--- config.mk ---
export PLATFORM = asap7
export DESIGN_NAME = display_scan_ctrl
export DESIGN_NICKNAME = d
export VERILOG_FILES = /design/src/rtl/display_pkg.sv /design/src/rtl/tick_divider.sv /design/src/rtl/display_scan_ctrl.sv
export SDC_FILE = /design/constraint.sdc
export NUM_CORES = 1
export LEC_CHECK = 0
export BUFFER_PORTS_ARGS = -buffer_cell BUFx2_ASAP7_75t_R
export CORE_ASPECT_RATIO = 0.75
export CORE_MARGIN = 1
export CORE_UTILIZATION = 63
export CORNER = TC
export CTS_BUF_LIST = BUFx16f_ASAP7_75t_R
export DETAILED_ROUTE_END_ITERATION = 12
export GPL_TIMING_DRIVEN = 0
export PLACE_DENSITY_LB_ADDON = 0.1
export SLEW_MARGIN = 10
export SYNTH_ARGS = -nofsm -noshare
export SYNTH_HDL_FRONTEND = slang
export SYNTH_SLANG_ARGS = --single-unit
--- constraint.sdc ---
# times in ps, capacitances in fF
create_clock -name src_clk -period 730 [get_ports src_clk]
set_input_delay 36.5 -clock src_clk [delete_from_list [all_inputs] [get_ports src_clk]]
set_output_delay 36.5 -clock src_clk [all_outputs]
set_load 5 [all_outputs]
--- src/rtl/display_pkg.sv ---
// Shared definitions for the multiplexed seven-segment display path.
package display_pkg;

    localparam int unsigned NUM_DIGITS = 4;
    localparam int unsigned DIGIT_W    = 4;
    localparam int unsigned SEL_W      = 2;
    localparam int unsigned DISP_W     = 16;

    // Extract the BCD nibble shown at position sel (position 0 is the rightmost digit).
    function automatic logic [DIGIT_W-1:0] nibble_sel(input logic [DISP_W-1:0] data,
                                                      input logic [SEL_W-1:0]  sel);
        return data[sel*DIGIT_W +: DIGIT_W];
    endfunction

endpackage

--- src/rtl/tick_divider.sv ---
// Free-running prescaler: counts 0..DIV-1 and flags the terminal count.
module tick_divider #(
    parameter int unsigned DIV = 50000
) (
    input  logic clk,
    input  logic rst_n,
    output logic tick
);

    localparam int unsigned CNT_W = (DIV > 1) ? $clog2(DIV) : 1;

    logic [CNT_W-1:0] cnt_q, cnt_d;

    assign tick = (cnt_q == CNT_W'(DIV - 1));

    // Next count: wrap to zero on the terminal count.
    always_comb begin
        cnt_d = cnt_q + CNT_W'(1);
        if (tick) begin
            cnt_d = '0;
        end
    end

    // Counter register.
    always_ff @(posedge clk or negedge rst_n) begin
        if (!rst_n) begin
            cnt_q <= '0;
        end else begin
            cnt_q <= cnt_d;
        end
    end

endmodule

--- src/rtl/display_scan_ctrl.sv ---
// Scan controller for a 4-digit multiplexed display with frame-synchronous,
// double-buffered updates, leading-zero blanking and whole-display blink.
module display_scan_ctrl
    import display_pkg::*;
#(
    parameter int unsigned REFRESH_DIV  = 50000,
    parameter int unsigned BLINK_FRAMES = 64
) (
    input  logic               src_clk,
    input  logic               src_rst_n,
    input  logic               upd_valid,
    input  logic [DISP_W-1:0]  upd_data,
    output logic               upd_ready,
    input  logic               lz_blank_en,
    input  logic               blink_en,
    output logic [SEL_W-1:0]   select,
    output logic [DIGIT_W-1:0] digit_val,
    output logic               digit_blank,
    output logic               frame_tick
);

    localparam int unsigned BCNT_W = (BLINK_FRAMES > 1) ? $clog2(BLINK_FRAMES) : 1;

    logic dwell_end;
    logic frame_end;
    logic accept;

    logic [SEL_W-1:0]   select_q, select_d;
    logic [DIGIT_W-1:0] val_q, val_d;
    logic               blank_q, blank_d;
    logic               frame_tick_q;
    logic [DISP_W-1:0]  disp_q, disp_d;
    logic [DISP_W-1:0]  pend_q, pend_d;
    logic               pend_full_q, pend_full_d;
    logic [BCNT_W-1:0]  bcnt_q, bcnt_d;
    logic               bphase_q, bphase_d;

    tick_divider #(
        .DIV (REFRESH_DIV)
    ) u_tick_divider (
        .clk   (src_clk),
        .rst_n (src_rst_n),
        .tick  (dwell_end)
    );

    assign frame_end = dwell_end & (select_q == SEL_W'(NUM_DIGITS - 1));
    assign accept    = upd_valid & ~pend_full_q;

    assign upd_ready   = ~pend_full_q;
    assign select      = select_q;
    assign digit_val   = val_q;
    assign digit_blank = blank_q;
    assign frame_tick  = frame_tick_q;

    // True when position sel and every more-significant position hold zero.
    // Position 0 always stays lit.
    function automatic logic leading_zero(input logic [DISP_W-1:0] data,
                                          input logic [SEL_W-1:0]  sel);
        logic lz;
        lz = (sel != '0);
        for (int k = 0; k < int'(NUM_DIGITS); k++) begin
            if (k >= int'(sel) && nibble_sel(data, SEL_W'(k)) != '0) begin
                lz = 1'b0;
            end
        end
        return lz;
    endfunction

    // Buffer handoff, blink sequencing and next displayed digit.
    always_comb begin
        select_d    = select_q;
        val_d       = val_q;
        blank_d     = blank_q;
        disp_d      = disp_q;
        pend_d      = pend_q;
        pend_full_d = pend_full_q;
        bcnt_d      = bcnt_q;
        bphase_d    = bphase_q;

        // Commit and accept are mutually exclusive since ready is low while full.
        if (frame_end && pend_full_q) begin
            disp_d      = pend_q;
            pend_full_d = 1'b0;
        end
        if (accept) begin
            pend_d      = upd_data;
            pend_full_d = 1'b1;
        end

        if (dwell_end) begin
            select_d = select_q + SEL_W'(1);

            if (!blink_en) begin
                bcnt_d   = '0;
                bphase_d = 1'b0;
            end else if (frame_end) begin
                if (bcnt_q == BCNT_W'(BLINK_FRAMES - 1)) begin
                    bcnt_d   = '0;
                    bphase_d = ~bphase_q;
                end else begin
                    bcnt_d = bcnt_q + BCNT_W'(1);
                end
            end

            // Use the post-commit value so a new frame shows new data from select 0.
            val_d   = nibble_sel(disp_d, select_d);
            blank_d = (blink_en & bphase_d) | (lz_blank_en & leading_zero(disp_d, select_d));
        end
    end

    // State and registered outputs.
    always_ff @(posedge src_clk or negedge src_rst_n) begin
        if (!src_rst_n) begin
            select_q     <= '0;
            val_q        <= '0;
            blank_q      <= 1'b0;
            frame_tick_q <= 1'b0;
            disp_q       <= '0;
            pend_q       <= '0;
            pend_full_q  <= 1'b0;
            bcnt_q       <= '0;
            bphase_q     <= 1'b0;
        end else begin
            select_q     <= select_d;
            val_q        <= val_d;
            blank_q      <= blank_d;
            frame_tick_q <= frame_end;
            disp_q       <= disp_d;
            pend_q       <= pend_d;
            pend_full_q  <= pend_full_d;
            bcnt_q       <= bcnt_d;
            bphase_q     <= bphase_d;
        end
    end

endmodule

Word-level counts from Yosys, hierarchy flattened
Cells that the tools add are included.

Input bits: 21. Logic and storage cells: 55. Flip-flop bits (word level): 64. Output and inout bits: 9.

Order comparisons: 3. Add/sub/neg operators: 3. Bitwise operators: 7. Shift-type cells: 1. Reductions and logical operators: 11. Multiplexer cells: 16. Equality and inequality tests: 4.

Operator list (count): $mux W16 (2); $mux W6 (3); $add A16 B1 Y16 const B (1); $eq A16 B16 Y1 const B (1); $reduce_bool A4 Y1 (4); $shiftx A16 B5 Y4 (1); $mux W1 (11); $add A6 B1 Y6 const B (1); $eq A6 B6 Y1 const B (1); $and A1 B1 Y1 (4); $ge A1 B2 Y1 const A (2); $logic_and A1 B1 Y1 (4); $reduce_bool A2 Y1 (2); $add A2 B1 Y2 const B (1); $eq A2 B2 Y1 const B (1); $ge A2 B2 Y1 const A (1); $ne A2 B1 Y1 const B (1); $not A1 Y1 (2); $reduce_and A2 Y1 (1); $or A1 B1 Y1 (1).

Logic depth before layout (Yosys ltp)
Gate-level depths: netlist (run 1).

Depth in word-level cells: 13. Mapped depth: 8. Depth with buffers taken out: 7.

Modules after synthesis
Synthesis (run 1) repeated with hierarchy kept, for this count alone.

Cells, all modules: 287. Area, all modules: 45.183 um2.

By module, submodules not included: display_scan_ctrl (instances 1, cells each 220, sequential area each 18.196 um2, area each 34.117 um2); tick_divider (instances 1, cells each 67, sequential area each 6.065 um2, area each 11.066 um2).

Least setup slack after synthesis (run 1)
No wires, ideal clock.

Path type: reg2reg. From: register u_tick_divider.cnt_q[0]. To: register u_tick_divider.cnt_q[15]. Period minus slack after synthesis: 375.9 ps. Arrival: 347.4 ps. Buffers on the path: 0. Setup slack: 354.1 ps. Setup time: 28.5 ps. Required time: 701.5 ps. Cell stages (with the launch flop): 8. Path through: DFFASRHQNx1 > OR4x1 > OR5x1 > OR4x1 > OR3x1 > OR2x2 > OR3x1 > OAI21x1.

Cells in the longest elaborated chain, start to end: 2.

RTL lines: start: declaration (line tick_divider.sv:12) `logic [CNT_W-1:0] cnt_q, cnt_d;`; start signal: assignment (line tick_divider.sv:29) `cnt_q <= cnt_d;`; $add A16 B1 Y16 or $eq A16 B16 Y1 (tied branches) (line tick_divider.sv:18, tick_divider.sv:14); $mux W16 * (line tick_divider.sv:19) `if (tick) begin`; via u_tick_divider.cnt_d[15] (line tick_divider.sv:12).

The timed path passes the listed nets; every way through them passes the cells marked *. A chain may end at the register's enable or synchronous reset.

Worst setup path after layout (run 1)
From: register u_tick_divider.cnt_q[5]. To: register disp_q[11].

Cells in the longest elaborated chain, start to end: 4.

RTL lines: $eq A16 B16 Y1 (line tick_divider.sv:14) `assign tick = (cnt_q == CNT_W'(DIV - 1));`; $and A1 B1 Y1 (line display_scan_ctrl.sv:46) `assign frame_end = dwell_end & (select_q == SEL_W'(NUM_DIGITS - 1));`; $logic_and A1 B1 Y1 (line display_scan_ctrl.sv:81) `if (frame_end && pend_full_q) begin`; $mux W16 (line display_scan_ctrl.sv:81); via disp_d[11] (line display_scan_ctrl.sv:32) `logic [DISP_W-1:0] disp_q, disp_d;`; end signal: assignment (line display_scan_ctrl.sv:128) `disp_q <= disp_d;`; end: declaration (line display_scan_ctrl.sv:32).

The timed path passes the listed nets, and every way through them passes these cells.

==> parameters.txt, run 1 <==
Parameter                              Value

Cells and area
  Utilization after layout ... 81.6%
  Area added between synthesis and finish ... 22.7%
  N_diodes ... 0
  Net count, final ... 417
  Fraction of final layout cells sized beyond drive strength 1 ... 25.7%

Power and ir drop
  Total power divided by cell area ... 4020 nW/um^2
  Leakage power total ... 41.8 nW
  Highest ir drop seen on vdd ... 0.00262 V

Synthesis
  Number of unique standard cell types used by synthesis ... 27
  Mean Syn Cell Area ... 0.156 sq um
  Fraction of post-synthesis cell area in the top cell type by area ... 53.5%
  Largest cells by area after synthesis ... DFFASRHQNx1, AO21x1, NOR2x1, INVx1, OR4x1
  Primary FF master, synth ... DFFASRHQNx1
  Share of async-settable or async-resettable flops after synthesis ... 100%
  Synth Register Bits ... 64
  Synth Instances ... 291
  Syn Std Cell Area ... 45.4 sq um
  Fraction of the yosys area taken by sequential cells ... 53.5%
  Most area-hungry cell type in the Yosys netlist ... DFFASRHQNx1
  Count of yosys warnings during synthesis ... 1

Global routing
  Overall Global Routing Usage ... 9.58%
  Maximum number of pins on one net before global-route repair ... 65
  Vias in the first global route ... 2789
  Total gr overflow ... 0
  Global-route wire length before repair ... 1340 um

Setup path
  Peak fanout along the critical path ... 10
  Worst setup EP type ... flop
  Startpoint-to-endpoint class of the critical path ... reg2reg
  Crit path launch type ... flop
  Worst path required time ... 757 ps
  Library cell contributing the largest single delay on the critical path ... DFFASRHQNx1
  Signal arrival time at the worst endpoint ... 424 ps
  Ordered list of cells on the worst path ... INVx1, OR4x1, OR4x1, NOR3x1, BUFx3, BUFx2, OA21x2
  Crit path largest cell delay ... 68 ps
  CP most frequent cell ... OR4x1

CTS
  Post-CTS Setup Inserts ... 0
  Number of resized instances in the post-cts repair step ... 0
  CTS sink count ... 64
  Buffers from clock root to sink, at most ... 2
  Clock tree from TritonCTS ... built
  Clock-pin slew of the registers on the worst-case setup and hold paths ... 11 ps
  Buffer cell driving the clock tree root ... BUFx16f
  Clock latency of the later-clocked register in the worst-skew pair ... 48 ps
  Inserted Clock Buffers ... 9
  Max H-tree Level ... 3
  CTS Hold Buffers Added ... 0

Place
  IO buf count ... 29
  HPWL Detailed ... 582 um
  Final estimated routing congestion in global placement ... 0.550
  Worst setup slack after placement ... 336 ps

STA
  Final number of max-transition violations ... 0
  Post-route fraction of the period consumed by the critical path ... 54.3%
  Final critical delay including setup and external delays ... 397 ps
  Accumulated negative setup slack ... 0 ps
  Worst-margin pin slew ... 100 ps
  Number of hold violations in the final report ... 0
  Final worst clock skew ... 3.69 ps
  Worst setup slack after layout ... 333 ps
  Tightest slew margin relative to the limit ... 68.6%
  Max Clock Freq ... 2520 MHz
  RSZ-0062 raised after global routing ... false
  Final-report setup violation count ... 0

Routing
  Post-DRT Antenna Nets ... 0
  Routed vias ... 3112
  Total length of routed M4 wires ... 123 um
  WL final ... 821 um
  Drt pass-1 iters ... 3
  Routed length on M2 ... 295 um
  Remaining routing DRC violations ... 0
  Initial detailed-routing violation count ... 89
  Avg WL per Cell ... 1.81 um
  Avg Vias per Cell ... 6.87
  Routed M3 length ... 386 um

Status
  Run status ... finished, final reports clean

Run
  Max Cap Viol ... 0

Floorplan
  I/O Pins ... 30
  Core area ... 68.2 sq um
  Horizontal die dimension ... 11.8 um
  Die height ... 9.35 um
  Total Die Area ... 110 sq um
  Placement row count ... 26
  Effective utilization at floorplan ... 66.5%

Hold path
  Kind of path behind the tightest hold check ... in2async
-- where the power goes --
group | internal, W | switching, W
Combinational | 0.00000637 | 0.00000727
Clock | 0.0000873 | 0.0000478
Sequential | 0.0000705 | 0.00000428
Total | 0.000164 | 0.0000593
-- placed cells by master (no fill, tap or decap), types with 13 or more instances in the layout --
master	n
AO21x1	26
DFFASRHQNx1	64
BUFx2	38
NOR2x1	23
AND2x2	14
OR4x1	14
INVx1	33
TIEHIx1	64
OA21x2	13
-- logic make-up (layout without fill, tap and decap cells) --
kind of cell | Yosys count | in the layout | share of synthesized area, %
AND/OR/NAND/NOR | 99 | 99 | 20.4
AO/OA/AOI/OAI | 72 | 72 | 17.1
flip-flops | 64 | 64 | 53.5
buffers and inverters | 44 | 91 | 5.01
XOR/XNOR | 11 | 11 | 3.89
other | 1 | 64 | 0.0964
-- per-layer routing --
layer	GRT usage (%)	part of all wire, %	vias up
M1	-	-	1140
M2	23.8	36	1681
M3	17.0	47	269
M4	4.39	15	22
M5	2.32	1.9	0
M6	0	0	0
M7	0	0	-
-- worst max-delay path, delay by kind of cell (launching register included) --
kind,cells,cell delay (ps)
compound gates,1,31
buf+inv,3,112
flops,1,68
simple gates,3,160
-- final timing paths --
path,end,from,slack (ps),depth (start not counted)
max reg2reg,disp_q[11]$_DFF_PN0_,u_tick_divider.cnt_q[5]$_DFF_PN0_,333,7
max,disp_q[11]$_DFF_PN0_,u_tick_divider.cnt_q[5]$_DFF_PN0_,333,7
min in group src_clk,pend_q[9]$_DFFE_PN0P_,upd_data[9],10,2
min reg2reg,disp_q[5]$_DFF_PN0_,pend_q[5]$_DFFE_PN0P_,63,1
min,pend_q[11]$_DFFE_PN0P_,src_rst_n,1,1
max in group asynchronous,bcnt_q[1]$_DFFE_PN0P_,src_rst_n,613,3
-- registers in the layout, summed over array words and instances, names as in the netlist --
signal / count
u_tick_divider.cnt_q: 16
pend_q: 16
pend_full_q: 1
bphase_q: 1
disp_q: 16
select: 2
digit_val: 4
bcnt_q: 6
digit_blank: 1
frame_tick: 1
-- synth_stat cells (8+ instances only) --
cell and count:
AND2x2 14, AND3x1 9, AO21x1 26, AOI21x1 11
BUFx2 9, DFFASRHQNx1 64, INVx1 33, NAND2x1 12
NOR2x1 23, OA21x2 13, OAI21x1 8, OR3x1 12
OR4x1 14
-- per-stage QoR --
stage / hold slack, ps / cells / total power [W] / area [sq um]
2_1_floorplan: 15.3 / 354 / 0.0000834 / 48.1
3_3_place_gp: 59.9 / 435 / 0.0000881 / 51.8
3_5_place_dp: 60.7 / 435 / 0.0000884 / 51.8
5_1_grt: 1.39 / 453 / 0.000229 / 55.7
4_1_cts: 10.3 / 451 / 0.000223 / 55.1
6_report: 1.48 / 453 / 0.000223 / 55.7
-- layout make-up --
cell class	instances	area (sq um)
plain buffers	11	0.831
clock buffers	9	2.89
clock inverters	7	0.481
fillers	317	12.6
inverters	33	1.44
multi-input cells	182	18.8
flip-flops and latches	64	24.3
well taps	52	1.52
tie cells	64	2.80
repair buffers	31	2.64
Power figures use the tool's default switching activity.
==> run 2, diff against run 1 <==
CORE_UTILIZATION = 54   (was 63)
clock period = 323 ps   (was 730 ps; I/O delays follow)
==> parameters.txt, run 2 (synthesized netlist as in run 1, its figures left out) <==
Parameter                              Value

Setup path
  Signal arrival time at the worst endpoint ... 365 ps
  Worst path required time ... 350 ps
  Library cell contributing the largest single delay on the critical path ... DFFASRHQNx1
  Reg-to-reg endpoint ... digit_blank$_DFFE_PN0P_
  Worst reg2reg startpoint ... u_tick_divider.cnt_q[3]$_DFF_PN0_
  Register-to-Register Path Depth ... 8
  Crit path largest cell delay ... 60 ps
  Crit path launch type ... flop
  Top delay family on crit path ... simple AND/OR/NAND/NOR gates
  Worst setup EP type ... flop
  Startpoint-to-endpoint class of the critical path ... reg2reg
  Number of buffers and inverters on the critical path ... 2
  FF-to-FF setup slack ... -15 ps
  Ordered list of cells on the worst path ... OR4x1, BUFx3, OR4x2, NOR3x2, BUFx3, AO21x1, AO32x1, AO21x1
  Peak fanout along the critical path ... 7

Routing
  Drt pass-1 iters ... 3
  Avg WL per Cell ... 1.69 um
  Post-DRT Antenna Nets ... 0
  Routed vias ... 3230
  WL final ... 857 um
  Avg Vias per Cell ... 6.37
  Remaining routing DRC violations ... 0
  Initial detailed-routing violation count ... 38

Cells and area
  Net count, final ... 465
  N_diodes ... 0
  Top library cells by usage in the layout, fill and taps aside ... DFFASRHQNx1, TIEHIx1, BUFx2, INVx1
  Fraction of final layout cells sized beyond drive strength 1 ... 34.5%
  Layout Cells excl Fill ... 507
  Area added between synthesis and finish ... 34.1%
  Largest registers ... disp_q x16, pend_q x16, u_tick_divider.cnt_q x16

Place
  Final estimated routing congestion in global placement ... 0.561
  Worst setup slack after placement ... -56.9 ps
  IO buf count ... 29
  Placed cells ... 441
  HPWL Detailed ... 576 um

CTS
  Max H-tree Level ... 3
  Clock-pin slew of the registers on the worst-case setup and hold paths ... 11 ps
  Buffer cell driving the clock tree root ... BUFx16f
  Clock tree from TritonCTS ... built
  Inserted Clock Buffers ... 9
  CTS sink count ... 64
  Buffers from clock root to sink, at most ... 2
  Clock latency of the later-clocked register in the worst-skew pair ... 47 ps

Power and ir drop
  Leakage power total ... 51.8 nW
  Total power divided by cell area ... 8520 nW/um^2
  Clock share of power ... 60.7%
  Switching Share ... 27.4%
  NetSw ... 0.000142 W
  Reg power frac ... 32.5%
  Proportion of power drawn by combinational gates ... 6.8%
  Highest ir drop seen on vdd ... 0.00491 V
  Internal power consumption ... 0.000377 W

STA
  Final number of max-transition violations ... 0
  Worst setup slack after layout ... -15.4 ps
  Number of hold violations in the final report ... 0
  RSZ-0062 raised after global routing ... true
  Final-report setup violation count ... 8
  Worst-margin pin slew ... 74.0 ps
  Final critical delay including setup and external delays ... 338 ps
  Post-route fraction of the period consumed by the critical path ... 105%
  Max Clock Freq ... 2960 MHz
  Tightest slew margin relative to the limit ... 76.9%
  Final worst clock skew ... 3.65 ps

Floorplan
  Die height ... 9.94 um
  Placement row count ... 29
  Effective utilization at floorplan ... 55.0%
  Total Die Area ... 125 sq um
  Core area ... 82.4 sq um
  Horizontal die dimension ... 12.6 um
  I/O Pins ... 30

Status
  Violated checks ... negative setup slack
  Run status ... complete, but fails checks

Global routing
  Global-route wire length before repair ... 1400 um
  Overall Global Routing Usage ... 8.69%
  Maximum number of pins on one net before global-route repair ... 65
  Vias in the first global route ... 3024
  Total gr overflow ... 0

Hold path
  Instance count along the most critical hold path ... 2
  End point of the most critical hold path ... bcnt_q[3]$_DFFE_PN0P_
  Launch instance of the worst min-delay path ... blink_en
  Kind of path behind the tightest hold check ... in2reg

Run
  Max Cap Viol ... 0
run 2: changes by cell type in the layout (fill, tap and decap cells not counted), sizes merged:
cell / delta
BUF: +48
run 2: worst max-delay path by stage:
stage | endpoint | slack [ps] | from | cells past startpoint
finish | digit_blank$_DFFE_PN0P_ | -15 | u_tick_divider.cnt_q[3]$_DFF_PN0_ | 8
global route | digit_blank$_DFFE_PN0P_ | -21 | u_tick_divider.cnt_q[3]$_DFF_PN0_ | 8
CTS | u_tick_divider.cnt_q[15]$_DFF_PN0_ | -15 | u_tick_divider.cnt_q[2]$_DFF_PN0_ | 7
detailed placement | u_tick_divider.cnt_q[15]$_DFF_PN0_ | -57 | u_tick_divider.cnt_q[0]$_DFF_PN0_ | 7
global placement | u_tick_divider.cnt_q[15]$_DFF_PN0_ | -55 | u_tick_divider.cnt_q[0]$_DFF_PN0_ | 7
floorplan | u_tick_divider.cnt_q[15]$_DFF_PN0_ | -38 | u_tick_divider.cnt_q[0]$_DFF_PN0_ | 7
run 2: layout make-up:
class                      instances  area [sq um]
sequential                        64          24.3
fill                             419          21.6
multi-input combinational        182          19.4
timing repair buffer              79          6.69
clock buffer                       9          2.89
tie                               64          2.80
tap                               58          1.69
inverter                          33          1.44
buffer                            11          1.14
clock inverter                     7         0.569
run 2: what timing repair did:
action                                 CTS  global route
hold buffers                            17             3
gates resized for setup                  7             6
setup buffers                           19             9
endpoints found under the hold margin   17            16
pin swaps                               12            10
setup endpoints to repair               27            12
run 2: power groups by stage:
| stage | clock (W) | combinational (W) | sequential, W |
|---|---|---|---|
| 6_report | 0.000315 | 0.0000352 | 0.000168 |
| 5_1_grt | 0.000323 | 0.0000377 | 0.000169 |
| 4_1_cts | 0.000317 | 0.0000319 | 0.000169 |
| 3_5_place_dp | 0 | 0.0000284 | 0.000171 |
| 3_3_place_gp | 0 | 0.0000282 | 0.000171 |
| 2_1_floorplan | 0 | 0.0000187 | 0.000170 |
run 2: routing by layer:
layer,GRT usage [%],routed length (um)
M2,21.3,341
M3,16.3,407
M4,2.98,86
M5,2.17,21
M6,0,0
M7,0,0
run 2: per-stage QoR:
step                      area [sq um]  hold WS, ps  power [W]  utilization, %  setup TNS [ps]
after floorplan                   48.4        -5.01   0.000188               -            -123
after global placement            52.2         40.6   0.000199            63.3            -475
after detailed placement          52.2         40.9   0.000200            63.3            -496
after CTS                         58.9         3.43   0.000517            71.4           -72.3
after global routing              60.8         2.70   0.000529            73.8            -139
final                             60.8         4.70   0.000519            73.8           -83.6
==> run 3, diff against run 2 <==
ABC_AREA = 1   (was default)
CELL_PAD_IN_SITES_DETAIL_PLACEMENT = 0   (was default)
CELL_PAD_IN_SITES_GLOBAL_PLACEMENT = 1   (was default)
CORE_UTILIZATION = 44   (was 54)
==> parameters.txt, run 3 <==
Parameter                              Value

Routing
  Avg WL per Cell ... 1.60 um
  Remaining routing DRC violations ... 0
  Post-DRT Antenna Nets ... 0
  WL final ... 880 um
  Routed vias ... 3321
  Initial detailed-routing violation count ... 66
  Avg Vias per Cell ... 6.03
  Drt pass-1 iters ... 4

Synthesis
  Fraction of post-synthesis cell area in the top cell type by area ... 48.7%
  Top cell types by occurrence after synthesis ... DFFASRHQNx1, NOR2x1, INVx1
  Primary FF master, synth ... DFFASRHQNx1
  Number of unique standard cell types used by synthesis ... 28
  Synth Register Bits ... 64
  Count of yosys warnings during synthesis ... 1
  Mean Syn Cell Area ... 0.150 sq um
  Synth Instances ... 332
  Largest cells by area after synthesis ... DFFASRHQNx1, NOR2x1, AO21x1, NAND2x1, AOI21x1
  Share of async-settable or async-resettable flops after synthesis ... 100%
  Syn Std Cell Area ... 49.8 sq um
  Most repeated cell in the gate-level netlist after synthesis ... DFFASRHQNx1
  Most area-hungry cell type in the Yosys netlist ... DFFASRHQNx1
  Fraction of the yosys area taken by sequential cells ... 48.7%

STA
  Number of hold violations in the final report ... 0
  Max Clock Freq ... 3170 MHz
  Post-route fraction of the period consumed by the critical path ... 97.7%
  Final-report setup violation count ... 0
  Final critical delay including setup and external delays ... 316 ps
  Final worst clock skew ... 3.71 ps
  RSZ-0062 raised after global routing ... true
  Worst-margin pin slew ... 88.8 ps
  Accumulated negative setup slack ... 0 ps
  Tightest slew margin relative to the limit ... 72.3%
  Final number of max-transition violations ... 0

Global routing
  Global-route wire length before repair ... 1410 um
  Maximum number of pins on one net before global-route repair ... 65
  Total gr overflow ... 0
  Overall Global Routing Usage ... 6.97%
  Vias in the first global route ... 2929

Floorplan
  Core area ... 109 sq um
  Horizontal die dimension ... 14.3 um
  Total Die Area ... 160 sq um
  Placement row count ... 33
  Effective utilization at floorplan ... 45.8%
  I/O Pins ... 30
  Die height ... 11.2 um

CTS
  Buffers from clock root to sink, at most ... 2
  Clock latency of the later-clocked register in the worst-skew pair ... 47 ps
  Inserted Clock Buffers ... 9
  Clock-pin slew of the registers on the worst-case setup and hold paths ... 10 ps
  CTS sink count ... 64
  Max H-tree Level ... 3
  Clock tree from TritonCTS ... built
  Buffer cell driving the clock tree root ... BUFx16f

Place
  Final estimated routing congestion in global placement ... 0.520
  IO buf count ... 29
  HPWL Detailed ... 636 um
  Placed cells ... 490

Cells and area
  Top library cells by usage in the layout, fill and taps aside ... DFFASRHQNx1, TIEHIx1, BUFx2, INVx1, NOR2x1
  Number of inserted filler cells in the final layout ... 606
  Multi-input logic area ... 23.0 sq um
  Sequential cell area ... 24.3 sq um
  Fraction of final layout cells sized beyond drive strength 1 ... 29.1%
  Net count, final ... 501
  Area added between synthesis and finish ... 29.1%
  N_diodes ... 0
  Largest registers ... disp_q x16, pend_q x16, u_tick_divider.cnt_q x16
  Layout Cells excl Fill ... 551

Status
  Run status ... finished, final reports clean

Power and ir drop
  Internal power consumption ... 0.000413 W
  Highest ir drop seen on vdd ... 0.00349 V
  NetSw ... 0.000157 W
  Final Total Pwr ... 0.000570 W
  Proportion of power drawn by combinational gates ... 11.5%
  Switching Share ... 27.5%
  Clock share of power ... 52.4%
  Reg power frac ... 36.1%
  Leakage power total ... 52.2 nW
  Total power divided by cell area ... 8870 nW/um^2

Setup path
  Peak fanout along the critical path ... 10
  Startpoint-to-endpoint class of the critical path ... reg2reg
  Worst path required time ... 349 ps
  Signal arrival time at the worst endpoint ... 341 ps
  Worst setup EP type ... flop
  Setup crit start ... u_tick_divider.cnt_q[4]$_DFF_PN0_
  FF-to-FF setup slack ... 7 ps
  Worst reg2reg startpoint ... u_tick_divider.cnt_q[4]$_DFF_PN0_
  Crit path launch type ... flop

Hold path
  Kind of path behind the tightest hold check ... in2reg
  Launch instance of the worst min-delay path ... blink_en

Run
  Max Cap Viol ... 0
[run 3: cell count changes after synthesis, moves of 9 or more]
cell,previous run,this run
NAND2x1,12,30
OA21x2,13,1
NOR2x1,23,43
OR4x1,14,0
OAI21x1,8,17
AO21x1,26,36
[run 3: cell families after synthesis]
| family | Yosys count | synth area share (%) |
|---|---|---|
| AND/OR/NAND/NOR | 128 | 25.8 |
| AO/OA/AOI/OAI | 78 | 16.6 |
| flip-flops | 64 | 48.7 |
| XOR/XNOR | 10 | 3.22 |
| other | 1 | 0.0879 |
| buffers and inverters | 51 | 5.54 |
[run 3: critical path, stage by stage (launching register included)]
cell         delay (ps)
DFFASRHQNx1          73
AND2x2               35
NAND2x2              15
NOR2x2               16
NAND2x2              22
NOR2x2               20
BUFx12f              24
AO21x1               24
OAI21x1              14
AOI211x1             30
AOI21x1              16
[run 3: worst paths after layout]
kind | endpoint | cells after the start
setup reg to reg | digit_val[0]$_DFFE_PN0P_ | 10
min in group asynchronous | digit_val[2]$_DFFE_PN0P_ | 3
hold reg to reg | disp_q[3]$_DFF_PN0_ | 1
max in group asynchronous | pend_q[2]$_DFFE_PN0P_ | 4
hold / removal | bcnt_q[3]$_DFFE_PN0P_ | 2
setup / recovery | digit_val[0]$_DFFE_PN0P_ | 10
[run 3: power by group through the flow]
stage | clock network, W | logic, W | registers, W
2_1_floorplan | 0 | 0.0000460 | 0.000206
3_3_place_gp | 0 | 0.0000590 | 0.000208
3_5_place_dp | 0 | 0.0000591 | 0.000209
4_1_cts | 0.000302 | 0.0000626 | 0.000206
5_1_grt | 0.000311 | 0.0000698 | 0.000207
6_report | 0.000299 | 0.0000655 | 0.000206
[run 3: repair_timing]
action,CTS,global route
hold buffers,16,3
pin swaps,2,6
hold endpoints to repair,16,17
gates resized for setup,3,2
setup endpoints to repair,5,6
setup buffers,2,22
[run 3: area by class of cell]
type                            count  share of cell area, %
Buffer                              8                   1.32
Clock buffer                        9                   4.49
Clock inverter                      7                  0.590
Inverter                           43                   3.00
Multi-Input combinational cell    216                   35.8
Sequential cell                    64                   37.8
Tap cell                           66                   3.00
Tie cell                           64                   4.36
Timing Repair Buffer               74                   9.71
[run 3: metrics by stage]
step	utilization [%]	setup WS (ps)	hold slack (ps)	cell area [sq um]
after floorplan	-	9.17	-5.01	52.5
after global placement	52.0	-20.5	40.7	56.6
after detailed placement	52.0	-19.5	41.0	56.6
after CTS	56.3	-5.09	1.40	61.3
after global routing	59.1	-2.02	2.47	64.2
final	59.1	7.39	3.15	64.2
[run 3: per-layer routing]
| layer | wire length, um | global-route usage, % |
|---|---|---|
| M4 | 72 | 2.42 |
| M2 | 398 | 17.9 |
| M5 | 19 | 1.86 |
| M3 | 389 | 12.2 |
| M6 | 0 | 0 |
| M7 | 0 | 0 |
